`src/rtl/fixed_pkg.sv`:
```
// Shared definitions for the 8.8 fixed-point arithmetic blocks.
package fixed_pkg;

    localparam int unsigned FIX_W    = 16;
    localparam int unsigned FIX_FRAC = 8;
    localparam int unsigned QUOT_W   = 24;

    typedef logic [FIX_W-1:0] fixed_t;

    typedef enum logic [1:0] {
        IDLE = 2'd0,
        RUN  = 2'd1,
        DONE = 2'd2
    } fdiv_state_t;

    localparam fixed_t DIV_ZERO_RESULT = 16'hFFFF;

endpackage

```
`src/rtl/fixed_div_step.sv`:
```
// One restoring-division iteration: shift in a dividend bit, compare, conditionally subtract.
module fixed_div_step
    import fixed_pkg::*;
(
    input  logic [QUOT_W:0]  rem_i,
    input  logic             dvd_bit_i,
    input  logic [FIX_W-1:0] divisor_i,
    output logic [QUOT_W:0]  rem_o,
    output logic             q_bit_o
);

    logic [QUOT_W:0] trial;
    logic [QUOT_W:0] divisor_ext;

    always_comb begin
        trial       = {rem_i[QUOT_W-1:0], dvd_bit_i};
        divisor_ext = {{(QUOT_W + 1 - FIX_W){1'b0}}, divisor_i};
        // A set bit shifted out of the remainder always exceeds any 16-bit divisor.
        q_bit_o     = rem_i[QUOT_W] | (trial >= divisor_ext);
        rem_o       = q_bit_o ? (trial - divisor_ext) : trial;
    end

endmodule

```
`src/rtl/fixed_divider.sv`:
```
// Sequential unsigned 8.8 restoring divider, one quotient bit per clock.
// Define FIXED_DIV_ROUND_EN for round-half-up (one guard iteration, one extra cycle).
module fixed_divider
    import fixed_pkg::*;
(
    input  logic   clk,
    input  logic   rst,
    input  logic   start,
    input  fixed_t num1,
    input  fixed_t num2,
    output logic   busy,
    output logic   done,
    output fixed_t result,
    output logic   overflow,
    output logic   div_by_zero
);

`ifdef FIXED_DIV_ROUND_EN
    localparam int unsigned NumIter = QUOT_W + 1;
    localparam int unsigned PadW    = FIX_FRAC + 1;
`else
    localparam int unsigned NumIter = QUOT_W;
    localparam int unsigned PadW    = FIX_FRAC;
`endif
    localparam int unsigned CntW = $clog2(NumIter);

    fdiv_state_t          state_q, state_d;
    logic [NumIter-1:0]   dvd_q, dvd_d;
    logic [NumIter-2:0]   quot_q, quot_d;
    logic [QUOT_W:0]      rem_q, rem_d;
    logic [CntW-1:0]      cnt_q, cnt_d;
    fixed_t               divisor_q, divisor_d;
    logic                 busy_q, busy_d;
    logic                 done_q, done_d;
    fixed_t               result_q, result_d;
    logic                 overflow_q, overflow_d;
    logic                 dbz_q, dbz_d;

    logic [QUOT_W:0]      step_rem;
    logic                 step_q_bit;
    logic [NumIter-1:0]   q_fin;
    fixed_t               fin_result;
    logic                 fin_overflow;

    fixed_div_step u_step (
        .rem_i     (rem_q),
        .dvd_bit_i (dvd_q[NumIter-1]),
        .divisor_i (divisor_q),
        .rem_o     (step_rem),
        .q_bit_o   (step_q_bit)
    );

`ifdef FIXED_DIV_ROUND_EN
    logic [NumIter-1:0] q_rnd;

    always_comb begin
        q_fin        = {quot_q, step_q_bit};
        q_rnd        = {1'b0, q_fin[NumIter-1:1]} + NumIter'(q_fin[0]);
        fin_result   = q_rnd[FIX_W-1:0];
        // Bit 24 is the carry out of the rounding add.
        fin_overflow = |q_rnd[NumIter-1:FIX_W];
    end
`else
    always_comb begin
        q_fin        = {quot_q, step_q_bit};
        fin_result   = q_fin[FIX_W-1:0];
        fin_overflow = |q_fin[QUOT_W-1:FIX_W];
    end
`endif

    always_comb begin
        state_d    = state_q;
        dvd_d      = dvd_q;
        quot_d     = quot_q;
        rem_d      = rem_q;
        cnt_d      = cnt_q;
        divisor_d  = divisor_q;
        busy_d     = busy_q;
        done_d     = 1'b0;
        result_d   = result_q;
        overflow_d = overflow_q;
        dbz_d      = dbz_q;

        unique case (state_q)
            IDLE: begin
                if (start) begin
                    divisor_d = num2;
                    busy_d    = 1'b1;
                    if (num2 != '0) begin
                        dvd_d   = {num1, {PadW{1'b0}}};
                        quot_d  = '0;
                        rem_d   = '0;
                        cnt_d   = '0;
                        state_d = RUN;
                    end else begin
                        state_d    = DONE;
                        done_d     = 1'b1;
                        result_d   = DIV_ZERO_RESULT;
                        overflow_d = 1'b1;
                        dbz_d      = 1'b1;
                    end
                end
            end
            RUN: begin
                dvd_d  = dvd_q << 1;
                rem_d  = step_rem;
                quot_d = {quot_q[NumIter-3:0], step_q_bit};
                cnt_d  = cnt_q + CntW'(1);
                if (cnt_q == CntW'(NumIter - 1)) begin
                    state_d    = DONE;
                    done_d     = 1'b1;
                    result_d   = fin_result;
                    overflow_d = fin_overflow;
                    dbz_d      = 1'b0;
                end
            end
            DONE: begin
                state_d = IDLE;
                busy_d  = 1'b0;
            end
            default: begin
                state_d = IDLE;
                busy_d  = 1'b0;
            end
        endcase
    end

    always_ff @(posedge clk) begin
        if (rst) begin
            state_q    <= IDLE;
            dvd_q      <= '0;
            quot_q     <= '0;
            rem_q      <= '0;
            cnt_q      <= '0;
            divisor_q  <= '0;
            busy_q     <= 1'b0;
            done_q     <= 1'b0;
            result_q   <= '0;
            overflow_q <= 1'b0;
            dbz_q      <= 1'b0;
        end else begin
            state_q    <= state_d;
            dvd_q      <= dvd_d;
            quot_q     <= quot_d;
            rem_q      <= rem_d;
            cnt_q      <= cnt_d;
            divisor_q  <= divisor_d;
            busy_q     <= busy_d;
            done_q     <= done_d;
            result_q   <= result_d;
            overflow_q <= overflow_d;
            dbz_q      <= dbz_d;
        end
    end

    assign busy        = busy_q;
    assign done        = done_q;
    assign result      = result_q;
    assign overflow    = overflow_q;
    assign div_by_zero = dbz_q;

endmodule

```
`config.mk`:
```
export PLATFORM = asap7
export DESIGN_NAME = fixed_divider
export DESIGN_NICKNAME = d
export VERILOG_FILES = /design/src/rtl/fixed_pkg.sv /design/src/rtl/fixed_div_step.sv /design/src/rtl/fixed_divider.sv
export SDC_FILE = /design/constraint.sdc
export NUM_CORES = 1
export LEC_CHECK = 0
export BUFFER_PORTS_ARGS = -buffer_cell BUFx2_ASAP7_75t_R
export CORE_AREA = 1 1 17.7 22.1
export CORNER = TC
export CTS_CLUSTER_SIZE = 12
export DETAILED_ROUTE_END_ITERATION = 10
export DIE_AREA = 0 0 18.7 23.1
export GPL_ROUTABILITY_DRIVEN = 0
export GPL_TIMING_DRIVEN = 0
export HOLD_SLACK_MARGIN = 6.0
export PLACE_DENSITY = 0.47
export SLEW_MARGIN = 20
export SYNTH_ARGS = -nofsm -noshare
export SYNTH_HDL_FRONTEND = slang
export SYNTH_SLANG_ARGS = --single-unit
export TNS_END_PERCENT = 5
```
`constraint.sdc`:
```
# times in ps, capacitances in fF
create_clock -name clk -period 353 [get_ports clk]
set_input_delay 35.3 -clock clk [delete_from_list [all_inputs] [get_ports clk]]
set_output_delay 35.3 -clock clk [all_outputs]
set_load 2 [all_outputs]
```
After elaboration in Yosys (flattened, before gate mapping):

Index checks and enable logic that the tools add are counted.
W data, S select, Z words.

* word-level logic and storage cells: 64
* bits of input ports: 35
* output and inout bits: 20
* register bits after elaboration: 115

* reduce and logical (&&, ||, !) cells: 9
* bitwise gates (word level): 2
* add/sub/neg operators: 2
* order comparisons: 1
* equal/unequal tests: 6
* muxes and demuxes: 33

Operators with widths (count)
* $mux W25: 3
* $pmux W25 S2: 1
* $mux W16: 3
* $mux W24: 2
* $pmux W24 S2: 1
* $mux W23: 2
* $pmux W23 S2: 1
* $pmux W16 S2: 1
* $ge A25 B16 Y1: 1
* $sub A25 B16 Y25: 1
* $reduce_bool A16 Y1: 1
* $mux W5: 2
* $pmux W5 S2: 1
* $mux W1: 8
* $ne A2 B2 Y1 const B: 4
* $pmux W1 S2: 4
* $reduce_or A8 Y1: 1
* $mux W2: 3
* $reduce_and A2 Y1: 3
* $add A5 B1 Y5 const B: 1
* $eq A5 B5 Y1 const B: 1
* $pmux W2 S2: 1
* $reduce_and A4 Y1: 1
* $reduce_and A3 Y1: 1
* other kinds (5): 5

Longest topological paths before layout:

Gate-level depths: netlist of run 1.

* depth after elaboration: 4
* gate-level depth with buffers: 11
* depth with buffers taken out: 11

Modules after synthesis:

From an unflattened synthesis of run 1, not the netlist that was laid out.

* cells, all modules: 752
* area, all modules: 94.872 um^2

By module, submodules not included
* fixed_divider: seq. area each 31.201 um^2, cells an instance 541, area each 70.830 um^2, times used 1
* fixed_div_step: seq. area each 0.000 um^2, cells an instance 211, area each 24.042 um^2, times used 1

Least setup slack after synthesis of run 1:

Ideal clock, no wire load.

* path kind: flip-flop to flip-flop
* from: register divisor_q[0]
* to: register rem_q[14]
* data required time: 347.8 ps
* stages on the path, launching flop included: 12
* period minus slack after synthesis: 363.9 ps
* slack: -10.9 ps
* arrival time: 358.7 ps
* path buffers: 0
* library setup time: 5.2 ps
* cells stage by stage: DFFHQNx1 -> INVx1 -> AND2x2 -> FAx1 -> MAJx2 -> OA211x2 -> OA211x2 -> NOR2x1 -> XNOR2x2 -> OA211x2 -> AO221x1 -> AND2x4

* cells in the longest elaborated chain, start to end: 4
* elaborated cells between the ends (all ways): 5
* classes of those cells: add/sub (1); order compare (1); mux (2); bitwise (1)

Ends and longest elaborated chain
* start: declaration: RTL line fixed_divider.sv:32 `fixed_t divisor_q, divisor_d;`
* start signal: assignment: RTL line fixed_divider.sv:147 `divisor_q <= divisor_d;`
* $ge A25 B16 Y1: RTL line fixed_div_step.sv:19 `q_bit_o = rem_i[QUOT_W] | (trial >= divisor_ext);`
* $or A1 B1 Y1: RTL line fixed_div_step.sv:19
* $mux W25 *: RTL line fixed_div_step.sv:20 `rem_o = q_bit_o ? (trial - divisor_ext) : trial;`
* $pmux W25 S2 *: RTL line fixed_divider.sv:84 `unique case (state_q)`
* end signal: assignment: RTL line fixed_divider.sv:145 `rem_q <= rem_d;`
* end: declaration: RTL line fixed_divider.sv:30 `logic [QUOT_W:0] rem_q, rem_d;`

Every way passes the cells marked *; elsewhere a longest branch is shown, timed or not.
A chain may end at the register's enable or synchronous reset.

Worst setup path after layout of run 1:

* from: register rem_q[15]
* to: register rem_q[6]

* cells in the longest elaborated chain, start to end: 4

Ends and longest elaborated chain (RTL line)
* $ge A25 B16 Y1: fixed_div_step.sv:19
* $or A1 B1 Y1: fixed_div_step.sv:19
* $mux W25: fixed_div_step.sv:20
* $pmux W25 S2: fixed_divider.sv:84

Every way passes these cells.

==> run metrics, run 1 <==
outcome complete, but fails checks; failing checks negative setup slack; WP data arrival approximately 440 ps; via count 6504; root buffer cell BUFx4; P&R area growth vs syn 19.8%; Tot Pwr about 0.0016 W; WL final 2240 microns; Final Max Tran Viols 0; Yosys warning count 1; period utilization 1.05; Tot GR Track Use 0.0643; commonest non-fill, non-tap cell in the layout BUFx2; Seq. cell area 31.2 sq um; htree depth 3; number of fill cells around 1600; die height 23.1 microns; layout net count 825; wire length on M2 920 microns; first-pass GRT wire length 3390 microns; Hold Fails Final Rpt 0; Highest Signal Layer M5; via/cell ratio 6.87; clock-pin slew on the worst setup and hold paths 32 ps; syn_nets around 690; clock sinks 107; MaxCap Viol Count 0; CTS tree built; worst r2r src rem_q[15]; flops & latches, synth 107; initial DRC count 146; unrepaired setup endpoints after global routing true; CTS buffer count 9; share of cells above drive strength 1 0.492; slew of the pin with the lowest slew margin approximately 73 ps; I/O pin cnt 55; total grt overflow 0; Most used DFF post-synth DFFHQNx1; Initial Utilization 0.249; DRT Pass-1 Iters 4; crit end category flop; CP max FO 10; vias in the first global route 6064; hold slack about 14 ps; CORE AREA 346 sq um; # port buffers 54; diode count 0; Fmax 2690 MHz; post-synthesis sequential area ratio 0.363; Synth Area per Inst 0.132 sq um; most frequent cells in the layout BUFx2, DFFHQNx1, INVx1; Power Dens Cells between 15000 and 20000 nW/um^2; min Tclk post-route 372 ps; post-detailed-route wirelength per cell 2.37 microns; routed wl M3 1160 microns; largest net degree at the start of global routing 18; Die Area 432 sq um; CP Data Required Time 422 ps; routed wl M4 102 microns; Async SR Flop Fraction 0; CTS max path bufs 2; hpwl dp approximately 1600 microns; Setup Viol. Count Final 23; worst hold path type in -> reg; pre-CTS WS -45.3 ps; Layout Skew 5.45 ps; Mapped Area around 86 sq um; row count 77; Worst slew margin 0.771; worst-case vdd ir drop 4830 uV; CP startpoint kind flop; Die W 18.7 microns; Lkg Pwr 91.9 nW; area of the multi-input gates about 48 sq um; setup ws final -19.2 ps; Worst-Skew Late Latency 72 ps; DRC viols 0; Synth cell types 42; critical path class reg -> reg; HP Start num2[14]; crit path from rem_q[15]; Mapped Cells 651; Antenna Nets Post-Route 0
==> cells in the mapped netlist (3+ instances only) <==
cell type,n,area share
OR4x1,5,0.0059
NAND2x1,25,0.025
AND3x1,10,0.010
OA222x2,17,0.035
AND2x2,55,0.056
BUFx3,5,0.0051
XOR2x2,4,0.0075
MAJx2,8,0.012
XNOR2x2,31,0.058
OR2x2,8,0.0081
OA21x2,11,0.013
BUFx6f,5,0.0085
NOR2x1,38,0.039
AO21x1,27,0.027
OAI21x1,5,0.0068
BUFx2,30,0.025
AND4x1,9,0.011
OR3x1,15,0.015
AND2x4,7,0.012
OA211x2,47,0.064
OAI22x1,21,0.036
AO22x1,4,0.0061
AND5x1,3,0.0041
DFFHQNx1,107,0.36
AOI21x1,8,0.011
INVx1,92,0.047
AO221x1,22,0.037
AO32x1,12,0.016
==> logic make-up (layout without fill, tap and decap cells) <==
logic type / Yosys count / count (layout) / synth area share
simple gates: 185 / 185 / 0.203
buf+inv: 134 / 276 / 0.0871
flops: 107 / 107 / 0.363
compound gates: 180 / 180 / 0.265
fa+ha+maj: 9 / 9 / 0.0146
xor+xnor: 36 / 36 / 0.0673
==> per-layer routing <==
metal,vias to the layer above,track usage
M6,0,0
M4,42,0.0145
M5,0,0.0197
M2,3691,0.140
M1,2558,-
M7,-,0
M3,213,0.137
==> state kept, by name, summed over array words and instances, names as in the netlist, 2 cells and up <==
register   cells
cnt_q          5
divisor_q     16
dvd_q         16
quot_q        23
rem_q         25
result        16
state_q        2
==> cell type report <==
cell class,count,share of cell area
flip-flops and latches,107,0.303
clock buffers,10,0.0101
multi-input cells,410,0.466
repair buffers,127,0.0961
plain buffers,40,0.0344
clock inverters,5,0.00637
inverters,94,0.0404
well taps,154,0.0436
==> through the flow <==
| stage | TNS [ps] | util | instances | cell area [sq um] |
|---|---|---|---|---|
| 3_5_place_dp | -1803 | 0.273 | 859 | 94.4 |
| 5_1_grt | -488 | 0.298 | 947 | 103 |
| 3_3_place_gp | -1985 | 0.273 | 859 | 94.4 |
| 4_1_cts | -281 | 0.297 | 943 | 103 |
| 2_1_floorplan | -31.8 | - | 651 | 86.0 |
| 6_report | -268 | 0.298 | 947 | 103 |
==> final timing paths <==
path | to | slack, ps | cells past startpoint
min reg2reg | dvd_q[20] | 67 | 2
max | rem_q[6] | -19 | 11
min | divisor_q[14] | 14 | 3
max reg2reg | rem_q[6] | -19 | 11
==> what timing repair did <==
| item | in CTS | in global routing |
|---|---|---|
| pin swaps | 15 | 2 |
| resized for setup | 14 | 6 |
| hold buffers | 41 | 4 |
| setup buffers | 27 | 0 |
| setup endpoints to repair | 25 | 33 |
| endpoints found under the hold margin | 32 | 4 |
| gates cloned | 1 | 0 |
==> worst max-delay path, cell delays in order, from the launching register on <==
cell and delay (ps):
DFFHQNx1 59, BUFx6f 23, AND4x1 36, AND3x1 32, AND4x1 35, NAND3x1 14, AND4x2 30, AND3x4 31
BUFx12f 20, OA211x2 32, AO221x1 33, AND2x4 19
==> report_power, final <==
group	internal, W	total (W)	leakage [nW]	switching, W
Combinational	0.000507	0.000951	66.2	0.000444
Sequential	0.000421	0.000455	23.9	0.0000348
Clock	0.0000593	0.000189	1.74	0.000130
Total	0.000987	0.00160	91.9	0.000609
No activity file was read; power rests on OpenSTA's default activity.
==> run 2: changes to the inputs <==
Settings changed: ABC_AREA set to 1, CORE_AREA 1 1 17.7 22.1 to 1 1 19.1 23.7, DIE_AREA 0 0 18.7 23.1 to 0 0 20.1 24.7.
==> run 2 against run 1 <==
  * The flow now finishes without violations
  * Utilization is 1.6 points lower
  * Flip-flop and latch count stayed put
  * Wire length is 5.3% higher
  * Die area is 15% higher
  * Critical path depth is 1 lower
  * Synthesized cell count is 27% higher
  * Register-to-register slack better by 22 ps
==> run metrics, run 2 <==
worst stage delay on the critical path 71 ps (+12 ps); WL final 2360 microns (+5.3%); slew of the pin with the lowest slew margin 95.3 ps (+22.0 ps); placed cell area 109 sq um (+15%); syn_nets 865 (+26%); Seq. cell area 31.2 sq um (about the same); DRT Pass-1 Iters 4 (unchanged); DRC viols 0 (unchanged); Finished Core Util 0.282 (-0.0158); total grt overflow 0 (unchanged); row count 83 (+7.8%); post-synthesis sequential area ratio 0.311 (-0.0519); critical path, cell by cell XNOR2x2 -> NAND2x2 -> OR3x2 -> NOR2x1 -> OAI21x1 -> NAND2x2 -> AND2x4 -> BUFx12f -> OAI21x1 -> AOI21x1; Setup Viol. Count Final 0 (-100%); CTS max path bufs 2 (unchanged); CP startpoint kind flop; vias in the first global route 6575 (+8.4%); Die W 20.1 microns (+7.5%); CP max-delay cell DFFHQNx1; min Tclk post-route 351 ps (-21.6 ps); worst-case vdd ir drop 2590 uV (-46%); Fmax 2850 MHz (+6.2%); critical path class reg -> reg; via/cell ratio 6.34 (-7.7%); via count 6918 (+6.4%); routed wl M4 78 microns (-24%); post-detailed-route wirelength per cell 2.16 microns (-8.6%); pre-CTS WS -21.1 ps (+24.2 ps); Layout Skew 3.74 ps (-1.71 ps); clock sinks 107 (unchanged); initial DRC count 90 (-38%); CTS tree built; Power Dens Cells 10700 nW/um^2 (-31%); CP Data Required Time 397 ps (-25 ps); Antenna Nets Post-Route 0 (unchanged); MaxCap Viol Count 0 (unchanged); largest net degree at the start of global routing 19 (+1); crit path from divisor_q[15]; # port buffers 53 (-1.9%); Tot GR Track Use 0.0586 (-0.00576); htree depth 3 (unchanged); R2R setup slack 2 ps (+22 ps); first-pass GRT wire length 3590 microns (+5.9%); number of fill cells 1891 (+15%); Mapped Cells 829 (+27%); hold slack 13.7 ps (-0.0947 ps); commonest non-fill, non-tap cell in the layout INVx1; final instance area 114 sq um (+11%); Yosys warning count 1 (unchanged); Synth cell types 36 (-14%); Hold Fails Final Rpt 0 (unchanged); CTS buffer count 9 (unchanged); share of cells above drive strength 1 0.268 (-0.224); Die Area 496 sq um (+15%); Worst slew margin 0.702 (-0.0688); Setup TNS 0 ps (+268 ps); Final Max Tran Viols 0 (unchanged); clock-pin slew on the worst setup and hold paths 21 ps (-11 ps); period utilization 0.993 (-0.0613); P&R area growth vs syn 13.6%; Most used DFF post-synth DFFHQNx1; Initial Utilization 0.248 (-0.000442); FF-to-FF path depth 10 (-1); WP data arrival 395 ps (-46 ps); commonest cells in the netlist INVx1, DFFHQNx1, NAND2x1, AOI21x1, NOR2x1; Mapped Area 100 sq um (+17%); cell with the most instances after synthesis INVx1; wire length on M2 924 microns (+0.43%); Largest Register rem_q; I/O pin cnt 55 (unchanged); top cells by area, synth DFFHQNx1, AOI21x1, NAND2x1, NOR2x1, INVx1; CP max FO 10 (unchanged); most frequent cells in the layout INVx1, NAND2x1, DFFHQNx1; flops & latches, synth 107 (unchanged); share of the synthesized area in the top cell type 0.311 (-0.0519); layout net count 956 (+16%); Worst-Skew Late Latency 59 ps (-13 ps); hpwl dp 1830 microns (+12%); Crit Reg-Reg Endpoint rem_q[19]; Largest regs rem_q x25, quot_q x23; worst hold path type in -> reg; root buffer cell BUFx8; Async SR Flop Fraction 0 (unchanged); worst r2r src divisor_q[15]; crit path capture rem_q[19]; Yosys top cell by area DFFHQNx1; CORE AREA 404 sq um (+17%); diode count 0 (unchanged); routed wl M3 1310 microns (+12%); setup ws final 2.40 ps (+21.6 ps); max FFs per register 25 (unchanged); outcome finished, final reports clean; die height 24.7 microns (+6.9%); Synth Area per Inst 0.121 sq um (-8.4%); unrepaired setup endpoints after global routing true; Lkg Pwr 95.7 nW (+4.1%); crit end category flop; area of the multi-input gates 59.9 sq um (+25%)
[run 2: cell types whose count changed in the layout (fill, tap and decap cells not counted), sizes merged, moves of 22 or more]
cell   change
OA211     -32
NOR2      +41
AOI21     +88
AO221     -22
BUF       -46
OAI21     +35
NAND2     +95
AOI22     +22
INV       +32
AND2      -51
[run 2: per-layer routing]
layer,vias up,part of all wire,track usage
M6,0,0,0
M7,-,0,0
M4,41,0.033,0.0105
M1,2856,-,-
M3,162,0.55,0.135
M5,0,0.022,0.0173
M2,3859,0.39,0.119
[run 2: timing repair]
item / CTS / global route
pin swaps: 5 / 9
hold endpoints to repair: 11 / 0
gates resized for setup: 2 / 1
hold buffers: 11 / 0
setup buffers: 4 / 12
endpoints found under the setup margin: 22 / 30
[run 2: final cells by class]
type                       count  area share
inverter                     127      0.0491
sequential                   107       0.274
clock buffer                  12      0.0177
buffer                        39      0.0320
clock inverter                 4     0.00588
multi-input combinational    556       0.526
tap                          166      0.0425
timing repair buffer          80      0.0532
[run 2: worst min-delay path by stage]
stage,cells after the start,to,from
CTS,4,divisor_q[11],num2[11]
finish,4,divisor_q[10],num2[10]
global placement,1,divisor_q[8],divisor_q[8]
global route,4,divisor_q[11],num2[11]
floorplan,1,divisor_q[0],num2[0]
detailed placement,1,divisor_q[12],divisor_q[12]
[run 2: worst max-delay path, delay by kind of cell (launching register included)]
family | cells | cell delay (ps)
DFF | 1 | 71
buffers and inverters | 1 | 23
xor gates and xnor gates | 1 | 45
AOI/OAI and AO/OA | 3 | 61
and+or+nand+nor | 5 | 128
[run 2: power breakdown]
| group | total (W) | switching [W] | internal, W |
|---|---|---|---|
| combinational | 0.000550 | 0.000330 | 0.000220 |
| clock | 0.000258 | 0.000140 | 0.000118 |
| sequential | 0.000412 | 0.0000222 | 0.000390 |
[run 2: logic make-up (layout without fill, tap and decap cells)]
logic type	after synthesis	count (layout)	share of synthesized area
xor+xnor	36	36	0.0577
flops	107	107	0.311
compound gates	245	245	0.275
buf+inv	166	262	0.0921
simple gates	274	274	0.262
fa+ha+maj	1	1	0.00203
[run 2: stage by stage]
step / std cells / total power, W
after CTS: 1079 / 0.00122
after global placement: 1048 / 0.000963
after floorplan: 829 / 0.000895
after detailed placement: 1048 / 0.000962
after global routing: 1091 / 0.00127
final: 1091 / 0.00122
==> run 3: changes to the inputs <==
--- a/config.mk
+++ b/config.mk
@@ -8,13 +8,13 @@
 export ABC_AREA = 1
 export BUFFER_PORTS_ARGS = -buffer_cell BUFx2_ASAP7_75t_R
-export CORE_AREA = 1 1 19.1 23.7
+export CORE_AREA = 1 1 13.2 16.5
 export CORNER = TC
 export CTS_CLUSTER_SIZE = 12
 export DETAILED_ROUTE_END_ITERATION = 10
-export DIE_AREA = 0 0 20.1 24.7
+export DIE_AREA = 0 0 14.2 17.5
 export GPL_ROUTABILITY_DRIVEN = 0
 export GPL_TIMING_DRIVEN = 0
 export HOLD_SLACK_MARGIN = 6.0
-export PLACE_DENSITY = 0.47
+export PLACE_DENSITY = 0.81
 export SLEW_MARGIN = 20
 export SYNTH_ARGS = -nofsm -noshare
==> constraint.sdc (replaced) <==
# times in ps, capacitances in fF
create_clock -name clk -period 353 [get_ports clk]
set_input_delay 70.6 -clock clk [delete_from_list [all_inputs] [get_ports clk]]
set_output_delay 70.6 -clock clk [all_outputs]
set_load 2 [all_outputs]
==> run 3 against run 2 <==
  * Hold slack improved by 7.3 ps
  * Total power is 5.0% lower
  * Flip-flop and latch count unchanged
  * Clock skew up 2.4 ps
==> run metrics, run 3 (synthesis gave the netlist of run 2 again) <==
CP max FO 10 (unchanged); worst-case vdd ir drop 3020 uV (+17%); Lkg Pwr 96.6 nW (+0.96%); root buffer cell BUFx4; CTS tree built; Clk pwr share 0.175 (-0.036); outcome finished, final reports clean; htree depth 3 (unchanged); switching pwr 0.000489 W (-0.60%); Largest regs rem_q x25, quot_q x23; DRT Pass-1 Iters 6 (+2); hpwl dp 1520 microns (-17%); most frequent cells in the layout INVx1, NAND2x1, DFFHQNx1; CP startpoint kind flop; Hold Fails Final Rpt 0 (unchanged); Fmax 2880 MHz (+1.0%); max FFs per register 25 (unchanged); via/cell ratio 6.74 (+6.3%); slew of the pin with the lowest slew margin 92.8 ps (-2.46 ps); sequential share of power 0.352 (+0.014); Initial Utilization 0.537 (+0.288); # port buffers 53 (unchanged); non-filler cells, final 1045 (-4.2%); P&R area growth vs syn 12.3%; DRC viols 0 (unchanged); CORE AREA 187 sq um (-54%); P_int 0.000670 W (-7.9%); I/O pin cnt 55 (unchanged); wire length on M2 681 microns (-26%); Sw Share 0.422 (+0.0185); share of cells above drive strength 1 0.273 (+0.00472); Layout Skew 6.11 ps (+2.37 ps); Power Dens Cells 10300 nW/um^2 (-3.9%); Inst Count DP 996 (-5.0%); MaxCap Viol Count 0 (unchanged); diode count 0 (unchanged); period utilization 0.983 (-0.00996); Final Max Tran Viols 0 (unchanged); worst hold path type in -> reg; Antenna Nets Post-Route 0 (unchanged); die height 17.5 microns (-29%); Setup Viol. Count Final 0 (unchanged); Die Area 249 sq um (-50%); clock sinks 107 (unchanged); Worst slew margin 0.710 (+0.00770); Gate power share 0.472 (+0.021); commonest non-fill, non-tap cell in the layout INVx1; Finished Core Util 0.602 (+0.320); WL final 1970 microns (-16%); Tot GR Track Use 0.100 (+0.0415); post-detailed-route wirelength per cell 1.89 microns (-13%); Die W 14.2 microns (-29%); critical path class reg -> reg; CP Data Required Time 408 ps (+11 ps); initial DRC count 83 (-7.8%); crit end category flop; routed wl M3 1100 microns (-16%); clock-pin slew on the worst setup and hold paths 34 ps (+14 ps); min Tclk post-route 347 ps (-3.51 ps); via count 7046 (+1.9%); layout net count 962 (+0.63%); vias in the first global route 6721 (+2.2%); CTS buffer count 9 (unchanged); first-pass GRT wire length 3150 microns (-12%); Largest Register rem_q; CTS max path bufs 2 (unchanged); largest net degree at the start of global routing 21 (+2); Worst-Skew Late Latency 71 ps (+12 ps); unrepaired setup endpoints after global routing true; total grt overflow 0 (unchanged); WP data arrival 402 ps (+7 ps); routed wl M4 130 microns (+67%); row count 57 (-31%)
-- run 3: changes by cell type in the layout (fill, tap and decap cells not counted), sizes merged --
cell,before,now
CKINVDC,1,2
INV,130,132
BUF,131,134
-- run 3: layout make-up --
class,instances,area (sq um)
multi-input combinational,556,60.0
fill,965,74.3
clock buffer,9,0.919
inverter,127,5.60
tap,114,3.32
sequential,107,31.2
clock inverter,7,1.22
timing repair buffer,86,6.75
buffer,39,3.65
-- run 3: critical path: stages, from the launching register on --
cell      delay [ps]
DFFHQNx1          76
XOR2x2            42
NOR2x1            19
AND2x2            29
NAND2x2           14
OAI21x1           20
NOR2x2            22
NAND2x2           22
AND2x4            30
BUFx12f           23
OAI21x1           15
AOI21x1           13
-- run 3: through the flow --
stage	setup WS, ps	hold slack [ps]	cell area, sq um	TNS [ps]	power (W)
final	5.92	20.9	113	0	0.00116
after global routing	-5.06	16.2	113	-27.2	0.00120
after CTS	0.269	18.6	111	0	0.00115
after detailed placement	-26.8	61.6	108	-555	0.000952
after global placement	-26.0	60.7	108	-533	0.000949
after floorplan	26.3	58.4	100	0	0.000895
-- run 3: timing repair --
item                       in CTS  in global routing
setup buffers                  17                 16
setup endpoints to repair      18                 30
gates resized for setup         2                  1
pin swaps                       4                  9
hold buffers                    0                  0
gates cloned                    0                  0
-- run 3: path summary, 6_finish.rpt --
check	start	endpoint	slack (ps)	cells after the start
worst max-delay path	divisor_q[11]	rem_q[19]	6	11
worst min-delay path	num2[15]	divisor_q[15]	21	2
worst max register to register	divisor_q[11]	rem_q[19]	6	11
worst min register to register	divisor_q[10]	divisor_q[10]	61	1
-- run 3: power by group through the flow --
stage / combinational, W / clock (W) / sequential (W)
2_1_floorplan: 0.000471 / 0 / 0.000424
3_3_place_gp: 0.000523 / 0 / 0.000427
3_5_place_dp: 0.000525 / 0 / 0.000427
4_1_cts: 0.000538 / 0.000205 / 0.000409
5_1_grt: 0.000571 / 0.000214 / 0.000410
6_report: 0.000547 / 0.000203 / 0.000409
-- run 3: layer usage --
| metal | global-route usage | vias up | share of wire |
|---|---|---|---|
| M1 | - | 2869 | - |
| M2 | 0.204 | 3812 | 0.35 |
| M3 | 0.231 | 312 | 0.56 |
| M4 | 0.0167 | 53 | 0.066 |
| M5 | 0.0299 | 0 | 0.032 |
| M6 | 0 | 0 | 0 |
| M7 | 0 | - | 0 |
